### config.mk
export PLATFORM = ihp-sg13g2
export DESIGN_NAME = uart_tx_param
export DESIGN_NICKNAME = d
export VERILOG_FILES = /design/src/rtl/uart_tx_param.sv
export SDC_FILE = /design/constraint.sdc
export NUM_CORES = 1
export LEC_CHECK = 0
export BUFFER_PORTS_ARGS = -buffer_cell sg13g2_buf_1
export CAP_MARGIN = 10
export CORE_MARGIN = 24
export CORE_UTILIZATION = 40
export CTS_BUF_LIST = sg13g2_buf_2
export DETAILED_ROUTE_END_ITERATION = 16
export HOLD_SLACK_MARGIN = 0.03
export PLACE_DENSITY = 0.58
export SLEW_MARGIN = 10
export SYNTH_ARGS = -nofsm -noshare
export SYNTH_HDL_FRONTEND = slang
export SYNTH_SLANG_ARGS = --single-unit
export TNS_END_PERCENT = 5
### constraint.sdc
create_clock -name CLK -period 2.3 [get_ports CLK]
set_clock_uncertainty 0.1 [all_clocks]
set_input_delay 0.115 -clock CLK [delete_from_list [all_inputs] [get_ports CLK]]
set_output_delay 0.115 -clock CLK [all_outputs]
set_load 0.05 [all_outputs]
### src/rtl/uart_tx_param.sv
// Parametrised UART transmitter: start bit, DATA_W data bits LSB first,
// optional even/odd parity, one or two stop bits, internal baud divider.
module uart_tx_param #(
   parameter int DATA_W       = 8,
   parameter int CLKS_PER_BIT = 16
) (
   input  logic              CLK,
   input  logic              RST,
   input  logic [DATA_W-1:0] TX_data,
   input  logic              TX_start,
   input  logic [1:0]        par_mode,
   input  logic              stop2,
   output logic              TX_busy,
   output logic              TX_done,
   output logic              TX_out
);

   localparam int CNT_W = $clog2(CLKS_PER_BIT);
   localparam int BIT_W = $clog2(DATA_W);

   typedef enum logic [2:0] {IDLE, START, DATA, PARITY, STOP} state_t;

   state_t              state_q;
   logic [CNT_W-1:0]    baud_q;
   logic [BIT_W-1:0]    bit_q;
   logic [DATA_W-1:0]   shift_q;
   logic                par_en_q;
   logic                par_bit_q;
   logic                stop2_q;
   logic                stop_cnt_q;
   logic                tx_out_q;
   logic                busy_q;
   logic                done_q;

   logic                baud_tc_d;
   logic                last_bit_d;
   logic                par_en_d;
   logic                par_bit_d;

   always_comb begin
      baud_tc_d  = (baud_q == CNT_W'(CLKS_PER_BIT - 1));
      last_bit_d = (bit_q == BIT_W'(DATA_W - 1));
      par_en_d   = (par_mode == 2'b01) || (par_mode == 2'b10);
      par_bit_d  = (^TX_data) ^ (par_mode == 2'b10);
   end

   always_ff @(posedge CLK or posedge RST) begin
      if (RST) begin
         state_q    <= IDLE;
         baud_q     <= '0;
         bit_q      <= '0;
         shift_q    <= '0;
         par_en_q   <= 1'b0;
         par_bit_q  <= 1'b0;
         stop2_q    <= 1'b0;
         stop_cnt_q <= 1'b0;
         tx_out_q   <= 1'b1;
         busy_q     <= 1'b0;
         done_q     <= 1'b0;
      end else begin
         done_q <= 1'b0;
         if (state_q == IDLE) begin
            tx_out_q <= 1'b1;
            busy_q   <= 1'b0;
            if (TX_start) begin
               shift_q    <= TX_data;
               par_en_q   <= par_en_d;
               par_bit_q  <= par_bit_d;
               stop2_q    <= stop2;
               stop_cnt_q <= 1'b0;
               baud_q     <= '0;
               bit_q      <= '0;
               tx_out_q   <= 1'b0;
               busy_q     <= 1'b1;
               state_q    <= START;
            end
         end else if (!baud_tc_d) begin
            baud_q <= baud_q + CNT_W'(1);
         end else begin
            baud_q <= '0;
            case (state_q)
               START: begin
                  tx_out_q <= shift_q[0];
                  state_q  <= DATA;
               end
               DATA: begin
                  if (last_bit_d) begin
                     // parity-less frames go straight to the stop bit(s)
                     if (par_en_q) begin
                        tx_out_q <= par_bit_q;
                        state_q  <= PARITY;
                     end else begin
                        tx_out_q <= 1'b1;
                        state_q  <= STOP;
                     end
                  end else begin
                     bit_q    <= bit_q + BIT_W'(1);
                     shift_q  <= shift_q >> 1;
                     tx_out_q <= shift_q[1];
                  end
               end
               PARITY: begin
                  tx_out_q <= 1'b1;
                  state_q  <= STOP;
               end
               STOP: begin
                  if (stop2_q && !stop_cnt_q) begin
                     stop_cnt_q <= 1'b1;
                  end else begin
                     tx_out_q <= 1'b1;
                     busy_q   <= 1'b0;
                     done_q   <= 1'b1;
                     state_q  <= IDLE;
                  end
               end
               default: begin
                  tx_out_q <= 1'b1;
                  busy_q   <= 1'b0;
                  state_q  <= IDLE;
               end
            endcase
         end
      end
   end

   assign TX_out  = tx_out_q;
   assign TX_busy = busy_q;
   assign TX_done = done_q;

endmodule

### Word-level counts from Yosys, hierarchy flattened

Index checks and enable logic that the tools add are counted.

* output and inout port bits: 3
* register bits after elaboration: 25
* input bits: 14
* logic and storage cells: 84

* equal/unequal tests: 13
* add/subtract/negate cells: 2
* mux-type cells: 41
* bitwise gates (word level): 1
* reduce and logical (&&, ||, !) cells: 16

Operators by type and width (number)
* $mux W8: 5
* $mux W3: 11
* $mux W1: 19
* $mux W4: 3
* $pmux W3 S4: 1
* $reduce_and A4 Y1: 3
* $reduce_bool A2 Y1: 4
* $reduce_xor A8 Y1: 1
* $eq A3 B2 Y1 const B: 2
* $eq A3 B3 Y1 const B: 2
* $ne A3 B3 Y1 const B: 2
* $add A4 B1 Y4 const B: 1
* $eq A4 B4 Y1 const B: 1
* $ne A2 B1 Y1 const B: 2
* $reduce_and A2 Y1: 2
* $add A3 B1 Y3 const B: 1
* $eq A3 B1 Y1 const B: 1
* $logic_not A3 Y1: 1
* $pmux W1 S3: 1
* $reduce_and A3 Y1: 1
* $reduce_or A3 Y1: 1
* $eq A2 B1 Y1 const B: 1
* $eq A2 B2 Y1 const B: 1
* $ne A2 B2 Y1 const B: 1
* 5 further kinds: 5

### Depth between registers and ports, before layout

Gate-level depths: netlist (run 1).

* word-level depth: 6
* depth in mapped cells: 8
* mapped depth without buffers: 5

### Least setup slack after synthesis (run 1)

OpenSTA, ideal clock, no wires.

* kind: register to register
* start point: reg state_q[2]
* end point: reg shift_q[1]
* slack: 1.097 ns
* data arrival time: 0.982 ns
* data required time: 2.078 ns
* library setup time: 0.122 ns
* period minus slack after synthesis: 1.203 ns
* stages on the path, launching flop included: 8
* cell sequence: dfrbpq_1 > buf_4 > nor3_2 > and2_1 > buf_8 > or2_1 > buf_8 > mux2_1

* cells in the longest elaborated chain, start to end: 3
* elaborated cells on any way between the ends: 8

Ends and longest elaborated chain
* from (decl): RTL line 23 `state_t state_q;`
* from (signal assigned): RTL line 49 `state_q <= IDLE;`
* from (signal assigned): RTL line 75 `state_q <= START;`
* from (signal assigned): RTL line 84 `state_q <= DATA;`
* $eq A3 B2 Y1 / $logic_not A3 Y1 (equally long branches): RTL line 81, 62
* $reduce_bool A2 Y1 (no line) (tied with other cells)
* $reduce_and A4 Y1 (no line)
* to (signal assigned): RTL line 66 `shift_q <= TX_data;`
* to (signal assigned): RTL line 98 `shift_q <= shift_q >> 1;`
* to (decl): RTL line 26 `logic [DATA_W-1:0] shift_q;`

Parallel ways exist; a longest one is shown, timed or not.
A chain may end at the register's enable or synchronous reset.

### Final worst setup path (run 1)

* start point: reg baud_q[1]
* end point: reg shift_q[1]

* cells in the longest elaborated chain, start to end: 3

Ends and longest elaborated chain
* from (decl): RTL line 24 `logic [CNT_W-1:0] baud_q;`
* from (signal assigned): RTL line 78 `baud_q <= baud_q + CNT_W'(1);`
* $eq A4 B4 Y1: RTL line 41 `baud_tc_d = (baud_q == CNT_W'(CLKS_PER_BIT - 1));`
* $reduce_bool A2 Y1 (no line)
* $reduce_and A4 Y1 (no line)

No other way between the ends.

==> metrics.md, run 1 <==
| Metric | Value |
|---|---|
| Post-route cell area | 0.00261 sq mm |
| Port bufs | 16 |
| Gr ovfl total | 0 |
| Hpwl dp | 2980 um |
| Rows | 20 |
| Vias in the first global route | 1026 |
| Routed wire length | 3720 um |
| Hold Fails Final Rpt | 0 |
| WP data arrival | 1.37 ns |
| Final Max Tran Viols | 0 |
| Crit-path cells | and4_1 -> and4_1 -> or2_1 -> mux2_1 |
| Setup repair after global routing missed its margin | false |
| Number of diodes | 0 |
| H-tree depth | 2 |
| Largest net degree at the start of global routing | 9 |
| GPL Wtd Cong | 0.479 |
| Hold Crit Class | in2reg |
| Worst path slowest cell | dfrbpq_1 |
| Area occupied by multi-input gates | 0.00109 sq mm |
| Die span in x | 126 um |
| Nets | 173 |
| Cts bufs inserted | 5 |
| Clock Latency Late Sink | 0.21 ns |
| Antenna-violating nets left | 0 |
| Max Cap Viol | 0 |
| Leakage dissipation | 215 nW |
| Die area | 0.0160 sq mm |
| Initial Util | 41.5% |
| Commonest non-fill, non-tap cell in the layout | dfrbpq_1 |
| DP Area | 0.00252 sq mm |
| Run status | finished clean |
| Area of the core | 0.00591 sq mm |
| Post-Syn Area | 0.00245 sq mm |
| DRT Pass-1 Iters | 4 |
| Commonest cells after routing, fill and taps aside | dfrbpq_1 (25), buf_1 (22), mux2_1 (17) |
| Post-layout util | 44.2% |
| CTS Hold Bufs | 2 |
| Layout area overhead | 6.58% |
| Syn. warnings | 1 |
| CTS clk-pin slew, worst paths | 0.07 ns |
| Fmax | 726 MHz |
| Ports | 17 |
| Crit path launch type | register |
| Share of cells above drive strength 1 | 3.75% |
| DR iter-0 viols | 39 |
| Syn_area_per_cell | 18.3 sq um |
| Worst-Margin Slew | 0.244 ns |
| Seq/Total Area, Yosys | 49.9% |
| Max-fanout violation count | 0 |
| Worst path required time | 2.29 ns |
| Crit path max fanout | 8 |
| Final min period | 1.38 ns |
| Drt wl/cell | 23.3 um |
| Slowest cell delay on critical path | 0.25 ns |
| Final Cycle Share | 59.9% |
| Well Taps | 0 |
| Post-Syn Instances | 134 |
| Maximum clock insertion buffer count | 2 |
| Crit Path Class | reg2reg |
| Count of filler cells inserted in the layout | 363 |
| # resized after CTS | 0 |
| R2R setup slack | 0.92 ns |
| Final setup viols | 0 |
| Antenna violations before repair | 0 |
| Worst vdd ir | 2.44 mV |
| GRT Util Overall | 3.47% |
| Power Density | 533 mW/mm^2 |
| Register bit count reported by yosys | 25 |
| Number of remaining DRC errors | 0 |
| Crit-path most repeated cell | and4_1 |
| First-pass GRT wire length | 6100 um |
| Mapped Nets | 148 |
| Clock root buffer | buf_2 |
| Non-Filler Instances | 160 |
| Routed vias | 960 |
| Rel. slew slack | 90.3% |
| Critical Path Sink Type | register |
| Via-to-Cell Ratio | 6.00 |
| Unique masters post-synth | 27 |
| Sink Count | 25 |
| Placed Cells | 150 |
| Final TNS setup | 0 ns |
| Postcts setup bufs | 0 |
| Die height | 126 um |
| CTS tree | built |
| Register area | 0.00122 sq mm |
[cells by family after synthesis]
family / synth area share (%)
AND/OR/NAND/NOR: 16.8
flip-flops: 49.9
AO/OA/AOI/OAI: 8.43
multiplexers: 12.6
buffers and inverters: 5.77
XOR/XNOR: 6.51
[through the flow]
| step | worst slack [ns] | power, mW | hold WS, ns |
|---|---|---|---|
| 2_1_floorplan | 1.10 | 1.21 | 0.111 |
| 3_3_place_gp | 0.977 | 1.26 | 0.173 |
| 3_5_place_dp | 0.947 | 1.27 | 0.175 |
| 4_1_cts | 0.938 | 1.40 | 0.0345 |
| 5_1_grt | 0.836 | 1.47 | 0.0417 |
| 6_report | 0.923 | 1.39 | 0.0453 |
[final timing paths]
path,startpoint,endpoint,cells past startpoint
worst max-delay path,baud_q[1]$_DFFE_PP0P_,shift_q[1]$_DFFE_PP0P_,4
worst min-delay path,par_mode[1],par_en_q$_DFFE_PP0P_,3
worst max register to register,baud_q[1]$_DFFE_PP0P_,shift_q[1]$_DFFE_PP0P_,4
worst min register to register,par_bit_q$_DFFE_PP0P_,par_bit_q$_DFFE_PP0P_,2
max in group asynchronous,RST,state_q[1]$_DFFE_PP0P_,4
min in group asynchronous,RST,bit_q[0]$_DFFE_PP0P_,2
[synth_stat cells, drive strengths merged]
master,count,share of area [%]
a21o,3,1.6
a21oi,4,1.5
a22oi,3,1.3
and2,2,0.74
and4,3,1.8
buf,6,3.8
dfrbpq,25,50
inv,9,2.0
mux2,17,13
nand2,11,3.3
nand2b,3,1.1
nand3,4,1.5
nand3b,2,1.0
nand4,2,0.89
nor2,9,2.7
nor2b,4,1.5
nor3,2,1.0
nor4,1,0.44
o21ai,11,4.1
or2,1,0.37
or3,1,0.52
xnor2,8,4.7
xor2,3,1.8
[critical path: cells and delay by family (launching register included)]
| kind | cells | cell delay [ns] |
|---|---|---|
| multiplexers | 1 | 0.21 |
| flip-flops | 1 | 0.25 |
| AND/OR/NAND/NOR | 3 | 0.71 |
[report_power, final]
part	switching (mW)	internal (mW)
Combinational	0.201	0.201
Clock	0.0894	0.0476
Sequential	0.0695	0.784
Total	0.360	1.03
[state kept, by name (all words and copies together) (netlist names)]
register,cells
state_q,3
TX_done,1
par_bit_q,1
stop2_q,1
shift_q,8
stop_cnt_q,1
baud_q,4
par_en_q,1
TX_busy,1
bit_q,3
TX_out,1
[area by class of cell]
cell class,count,share of cell area (%)
Clock inverter,3,0.625
Multi-Input combinational cell,94,41.6
Clock buffer,5,1.73
Timing Repair Buffer,24,7.36
Sequential cell,25,46.8
Inverter,9,1.87
[metal layers]
layer,up-vias,GRT usage [%],wire length (um)
Metal5,-,0,0
Metal4,0,0,33
Metal3,6,5.15,1600
Metal2,427,9.24,2090
Metal1,527,-,-
(Power assumes the default switching activity.)
==> inputs of run 2 (changes only) <==
--- a/config.mk
+++ b/config.mk
@@ -12,7 +12,7 @@
 export CTS_BUF_LIST = sg13g2_buf_2
 export DETAILED_ROUTE_END_ITERATION = 16
 export HOLD_SLACK_MARGIN = 0.03
-export PLACE_DENSITY = 0.58
+export PLACE_DENSITY = 0.61
 export SLEW_MARGIN = 10
 export SYNTH_ARGS = -nofsm -noshare
 export SYNTH_HDL_FRONTEND = slang
==> constraint.sdc (replaced) <==
create_clock -name CLK -period 1.2 [get_ports CLK]
set_clock_uncertainty 0.1 [all_clocks]
set_input_delay 0.06 -clock CLK [delete_from_list [all_inputs] [get_ports CLK]]
set_output_delay 0.06 -clock CLK [all_outputs]
set_load 0.05 [all_outputs]
==> run 2 against run 1 <==
  * Worst setup slack worse by 0.86 ns
  * Register-to-register slack got worse by 0.86 ns
  * First-iteration DRC count rose by 62%
  * Global-route usage up 0.27 points
  * Wire length increased by 9.9%
  * Critical path type unchanged
  * Critical endpoint is now state_q[0]$_DFFE_PP0P_
  * Highest routed layer unchanged
==> metrics.md, run 2 (synthesized netlist as in run 1, its figures left out) <==
| Metric | Value |
|---|---|
| Net switching power figure | 727 uW (+100%) |
| WHS Endpoint | shift_q[0]$_DFFE_PP0P_ |
| FF-to-FF End | state_q[0]$_DFFE_PP0P_ |
| Gr ovfl total | 0 (unchanged) |
| Worst path slowest cell | dfrbpq_1 |
| Rows | 20 (unchanged) |
| Switch share | 26.3% (+0.47 points) |
| Max-fanout violation count | 0 (unchanged) |
| Antenna-violating nets left | 0 (unchanged) |
| Clock Latency Late Sink | 0.21 ns (about the same) |
| Critical Path Sink Type | register |
| DRT Pass-1 Iters | 4 (unchanged) |
| First-pass GRT wire length | 6600 um (+8.2%) |
| Worst hold path depth | 4 (+1) |
| H-tree depth | 2 (unchanged) |
| GRT Util Overall | 3.74% (+0.27 points) |
| Number of diodes | 0 (unchanged) |
| Layout area overhead | 13.0% |
| Ports | 17 (unchanged) |
| Well Taps | 0 (unchanged) |
| Clock root buffer | buf_2 |
| Hpwl dp | 3180 um (+6.7%) |
| Final Power | 2.76 mW (+98%) |
| Worst Min Path Start | TX_data[0] |
| Max FFs per register | 8 (unchanged) |
| Crit-path cells | buf_1 -> nand4_1 -> a21oi_1 -> o21ai_1 -> mux2_1 |
| Max Cap Viol | 0 (unchanged) |
| R2r startpoint | baud_q[1]$_DFFE_PP0P_ |
| WP data arrival | 1.14 ns (-0.23 ns) |
| Commonest cells after routing, fill and taps aside | buf_1 (32), dfrbpq_1 (24), mux2_1 (17) |
| Rel. slew slack | 90.9% (+0.65 points) |
| Commonest non-fill, non-tap cell in the layout | buf_1 |
| Port bufs | 16 (unchanged) |
| Worst vdd ir | 5.47 mV (+120%) |
| Hold Crit Class | in2reg |
| Die area | 0.0160 sq mm (unchanged) |
| Crit Path Class | reg2reg |
| Fmax | 876 MHz (+21%) |
| CTS tree | built |
| Cts bufs inserted | 5 (unchanged) |
| Vias in the first global route | 1061 (+3.4%) |
| Final Cycle Share | 95.1% (+35 points) |
| Initial Util | 41.5% (unchanged) |
| GPL Wtd Cong | 0.464 (-3.1%) |
| Post-route cell area | 0.00277 sq mm (+6.0%) |
| Final setup viols | 0 (unchanged) |
| Reg power frac | 58.2% (-3.1 points) |
| Top reg by flops | shift_q |
| Logic pwr share | 31.6% (+2.8 points) |
| Die span in x | 126 um (unchanged) |
| Area of the core | 0.00591 sq mm (unchanged) |
| Final min period | 1.14 ns (-0.236 ns) |
| Routed vias | 1033 (+7.6%) |
| Number of remaining DRC errors | 0 (unchanged) |
| Largest net degree at the start of global routing | 9 (unchanged) |
| Hold Fails Final Rpt | 0 (unchanged) |
| Nets | 189 (+9.2%) |
| Final Max Tran Viols | 0 (unchanged) |
| Worst path required time | 1.20 ns (-1.09 ns) |
| Run status | finished clean |
| Final TNS setup | 0 ns (unchanged) |
| Metal2 wire length | 2440 um (+17%) |
| Routed wire length | 4090 um (+9.9%) |
| Clock share of power | 10.2% (+0.3 points) |
| Maximum clock insertion buffer count | 2 (unchanged) |
| Drt wl/cell | 23.3 um (about the same) |
| DR iter-0 viols | 63 (+62%) |
| WL Metal3 | 1580 um (-1.4%) |
| Worst-Margin Slew | 0.228 ns (-0.0164 ns) |
| Share of cells above drive strength 1 | 6.25% (+2.5 points) |
| Crit path launch type | register |
| Crit path max fanout | 5 (-3) |
| Biggest regs | shift_q (8), baud_q (4) |
| Slowest cell delay on critical path | 0.20 ns (-0.05 ns) |
| Routed wl Metal4 | 76 um (+130%) |
| R2R setup slack | 0.06 ns (-0.86 ns) |
| Leakage dissipation | 211 nW (-2.2%) |
| Antenna violations before repair | 0 (unchanged) |
| Int Power | 2.04 mW (+97%) |
| Power Density | 997 mW/mm^2 (+87%) |
| DP Area | 0.00261 sq mm (+3.5%) |
| Sink Count | 25 (unchanged) |
| Die height | 126 um (unchanged) |
| Reg2reg path depth | 5 (+1) |
| Via-to-Cell Ratio | 5.87 (-2.2%) |
| CTS clk-pin slew, worst paths | 0.08 ns (about the same) |
run 2: cell count changes in the layout (fill, tap and decap cells not counted), sizes merged:
cell / previous run / this run
buf: 27 / 40
dlygate4sd3: 2 / 5
run 2: through the flow:
step           utilization [%]  cells  setup WS [ns]  hold slack, ns
2_1_floorplan                -    134        0.00224          0.0556
3_3_place_gp              44.1    162         0.0309           0.119
3_5_place_dp              44.1    162         0.0312           0.121
4_1_cts                   46.5    175         0.0208          0.0441
5_1_grt                   46.9    176      -0.000518          0.0352
6_report                  46.9    176         0.0590          0.0464
run 2: power groups by stage:
stage / registers, mW / logic, mW / clock network [mW]
2_1_floorplan: 1.63 / 0.687 / 0
3_3_place_gp: 1.63 / 0.832 / 0
3_5_place_dp: 1.64 / 0.848 / 0
4_1_cts: 1.61 / 0.860 / 0.288
5_1_grt: 1.63 / 0.961 / 0.321
6_report: 1.61 / 0.874 / 0.282
run 2: critical path: cells and delay by family, from the launching register on:
family,cells,cell delay (ns)
buffers and inverters,1,0.12
and+or+nand+nor,1,0.18
DFF,1,0.20
muxes,1,0.18
AOI/OAI and AO/OA,2,0.25
run 2: final cells by class:
cell class | count | area [sq um]
Inverter | 9 | 49.0
Timing Repair Buffer | 40 | 347
Sequential cell | 25 | 1230
Fill cell | 344 | 3140
Clock inverter | 3 | 16.3
Multi-Input combinational cell | 94 | 1090
Clock buffer | 5 | 45.4
run 2: timing repair:
action                                  in CTS  in global routing
hold buffers                                 5                  0
resized for setup                            0                  5
endpoints found under the hold margin        4                  0
endpoints found under the setup margin       0                 10
setup buffers                                0                  1
run 2: how the worst max path moves through the flow:
stage                                 from                      to  slack (ns)  cells after the start
CTS                  baud_q[3]$_DFFE_PP0P_  shift_q[4]$_DFFE_PP0P_        0.02                      4
floorplan           state_q[0]$_DFFE_PP0P_  shift_q[6]$_DFFE_PP0P_       0.002                      7
detailed placement   baud_q[3]$_DFFE_PP0P_  shift_q[4]$_DFFE_PP0P_        0.03                      4
global route         baud_q[1]$_DFFE_PP0P_  state_q[0]$_DFFE_PP0P_     -0.0005                      5
finish               baud_q[1]$_DFFE_PP0P_  state_q[0]$_DFFE_PP0P_        0.06                      5
global placement     baud_q[3]$_DFFE_PP0P_  shift_q[6]$_DFFE_PP0P_        0.03                      4
run 2: metal layers:
layer   up-vias  global-route usage [%]  part of all wire [%]
Metal1      558                       -                     -
Metal2      451                    10.6                    60
Metal3       24                    5.06                    39
Metal4        0                       0                   1.9
Metal5        -                       0                     0
==> inputs of run 3 (changes only) <==
--- a/config.mk
+++ b/config.mk
@@ -12,7 +12,7 @@
 export CTS_BUF_LIST = sg13g2_buf_2
 export DETAILED_ROUTE_END_ITERATION = 16
 export HOLD_SLACK_MARGIN = 0.03
-export PLACE_DENSITY = 0.61
+export PLACE_DENSITY = 0.58
 export SLEW_MARGIN = 10
 export SYNTH_ARGS = -nofsm -noshare
 export SYNTH_HDL_FRONTEND = slang
==> constraint.sdc (replaced) <==
create_clock -name CLK -period 1.46 [get_ports CLK]
set_clock_uncertainty 0.1 [all_clocks]
set_input_delay 0.073 -clock CLK [delete_from_list [all_inputs] [get_ports CLK]]
set_output_delay 0.073 -clock CLK [all_outputs]
set_load 0.05 [all_outputs]
==> run 3 against run 2 <==
  * Critical path depth decreased by 1
  * Die area unchanged
  * Global-route usage decreased by 0.28 points
  * Combinational power decreased by 27%
  * Fmax decreased by 16%
  * Via count decreased by 6.3%
  * Hold slack improved by 0.0048 ns
  * Utilization decreased by 1.9 points
  * Critical endpoint is now shift_q[4]$_DFFE_PP0P_
==> metrics.md, run 3 (synthesized netlist as in run 1, its figures left out) <==
| Metric | Value |
|---|---|
| Run status | finished clean |
| Clock Latency Late Sink | 0.21 ns (about the same) |
| Routed wl Metal4 | 43 um (-43%) |
| Final Max Tran Viols | 0 (unchanged) |
| Initial Util | 41.5% (unchanged) |
| Count of filler cells inserted in the layout | 362 (+5.2%) |
| Drt wl/cell | 22.7 um (-2.4%) |
| Worst vdd ir | 3.59 mV (-34%) |
| Fin worst setup slack | 0.107 ns (+0.0479 ns) |
| Crit-path cells | and4_1 -> and4_1 -> or2_1 -> mux2_1 |
| Slowest cell delay on critical path | 0.26 ns (+0.06 ns) |
| Place WS | 0.103 ns (+0.0718 ns) |
| Postcts setup bufs | 0 (unchanged) |
| Worst path required time | 1.46 ns (+0.26 ns) |
| Nets | 177 (-6.3%) |
| DR iter-0 viols | 24 (-62%) |
| Share of cells above drive strength 1 | 3.66% (-2.6 points) |
| Antenna-violating nets left | 0 (unchanged) |
| DRT Pass-1 Iters | 4 (unchanged) |
| Hold Fails Final Rpt | 0 (unchanged) |
| WP data arrival | 1.35 ns (+0.21 ns) |
| # resized after CTS | 0 (unchanged) |
| Setup repair after global routing missed its margin | false |
| Final TNS setup | 0 ns (unchanged) |
| Via-to-Cell Ratio | 5.90 (+0.56%) |
| Power Density | 828 mW/mm^2 (-17%) |
| Rows | 20 (unchanged) |
| Rel. slew slack | 91.1% (+0.21 points) |
| First-pass GRT wire length | 6160 um (-6.7%) |
| Hold Crit Class | in2reg |
| Critical Path Sink Type | register |
| GPL Wtd Cong | 0.479 (+3.3%) |
| Cts bufs inserted | 5 (unchanged) |
| Max FFs per register | 8 (unchanged) |
| Commonest cells after routing, fill and taps aside | dfrbpq_1 (25), buf_1 (24), mux2_1 (17) |
| Commonest non-fill, non-tap cell in the layout | dfrbpq_1 |
| Worst hold path depth | 3 (-1) |
| Maximum clock insertion buffer count | 2 (unchanged) |
| Crit Path Class | reg2reg |
| Routed wire length | 3720 um (-9.0%) |
| Placed Cells | 152 (-6.2%) |
| Leakage dissipation | 214 nW (+1.4%) |
| Fmax | 739 MHz (-16%) |
| Post-route cell area | 0.00266 sq mm (-4.0%) |
| Gr ovfl total | 0 (unchanged) |
| Die area | 0.0160 sq mm (unchanged) |
| Final Power | 2.20 mW (-20%) |
| Routed vias | 968 (-6.3%) |
| Final min period | 1.35 ns (+0.212 ns) |
| Die span in x | 126 um (unchanged) |
| Top reg by flops | shift_q |
| Well Taps | 0 (unchanged) |
| Hpwl dp | 2910 um (-8.6%) |
| WL Metal3 | 1680 um (+6.2%) |
| Ports | 17 (unchanged) |
| Die height | 126 um (unchanged) |
| Port bufs | 16 (unchanged) |
| Antenna violations before repair | 0 (unchanged) |
| Crit-path most repeated cell | and4_1 |
| CTS Hold Bufs | 4 (-1) |
| Max Cap Viol | 0 (unchanged) |
| R2r startpoint | baud_q[0]$_DFFE_PP0P_ |
| Biggest regs | shift_q (8), baud_q (4) |
| Worst path slowest cell | dfrbpq_1 |
| Area of the core | 0.00591 sq mm (unchanged) |
| Max-fanout violation count | 0 (unchanged) |
| Clock root buffer | buf_2 |
| Layout area overhead | 8.51% |
| Non-Filler Instances | 164 (-6.8%) |
| Worst-Margin Slew | 0.222 ns (-0.00535 ns) |
| GRT Util Overall | 3.47% (-0.28 points) |
| Final setup viols | 0 (unchanged) |
| Worst setup path startpoint | baud_q[0]$_DFFE_PP0P_ |
| Vias in the first global route | 1057 (-0.38%) |
| Sink Count | 25 (unchanged) |
| FF-to-FF End | shift_q[4]$_DFFE_PP0P_ |
| WHS Endpoint | baud_q[2]$_DFFE_PP0P_ |
| Metal2 wire length | 2000 um (-18%) |
| Largest net degree at the start of global routing | 9 (unchanged) |
| Crit path launch type | register |
| H-tree depth | 2 (unchanged) |
| DP Area | 0.00253 sq mm (-2.9%) |
| Worst Min Path Start | TX_start |
| Final Cycle Share | 92.7% (-2.4 points) |
| Reg2reg path depth | 4 (-1) |
| Number of diodes | 0 (unchanged) |
| CTS clk-pin slew, worst paths | 0.07 ns (about the same) |
| Crit path max fanout | 8 (+3) |
| Number of remaining DRC errors | 0 (unchanged) |
| R2R setup slack | 0.11 ns (+0.05 ns) |
| CTS tree | built |
## run 3: cell types whose count changed in the layout (fill, tap and decap cells not counted), sizes merged
cell	before	now
buf	40	29
dlygate4sd3	5	4
## run 3: worst max-delay path: cells and delay by family (launching register included)
| kind | cells | cell delay (ns) |
|---|---|---|
| simple gates | 3 | 0.69 |
| flops | 1 | 0.26 |
| mux | 1 | 0.20 |
## run 3: layout make-up
cell class                      instances  area (sq um)  share of cell area, %
Sequential cell                        25          1220                   46.0
Inverter                                9          49.0                   1.84
Clock inverter                          3          16.3                  0.613
Multi-Input combinational cell         94          1090                   40.8
Timing Repair Buffer                   28           240                   9.00
Clock buffer                            5          45.4                   1.70
## run 3: metal layers
layer	up-vias	share of wire, %	track usage (%)
Metal1	535	-	-
Metal2	425	54	8.38
Metal3	8	45	5.78
Metal4	0	1.2	0
Metal5	-	0	0
## run 3: worst max-delay path by stage
| stage | to | slack [ns] |
|---|---|---|
| floorplan | shift_q[1]$_DFFE_PP0P_ | 0.26 |
| global placement | shift_q[5]$_DFFE_PP0P_ | 0.17 |
| detailed placement | shift_q[6]$_DFFE_PP0P_ | 0.10 |
| CTS | shift_q[4]$_DFFE_PP0P_ | 0.09 |
| global route | shift_q[3]$_DFFE_PP0P_ | 0.01 |
| finish | shift_q[4]$_DFFE_PP0P_ | 0.11 |
## run 3: where the power goes
group	switching, mW	internal, mW	total (mW)
clock network	0.146	0.0751	0.221
registers	0.110	1.23	1.35
logic	0.317	0.321	0.638
total	0.573	1.63	2.20
## run 3: metrics by stage
| stage | hold WS, ns | utilization [%] |
|---|---|---|
| CTS | 0.0437 | 45.0 |
| detailed placement | 0.144 | 42.9 |
| finish | 0.0513 | 45.0 |
| floorplan | 0.0686 | - |
| global route | 0.0543 | 45.0 |
| global placement | 0.132 | 42.9 |
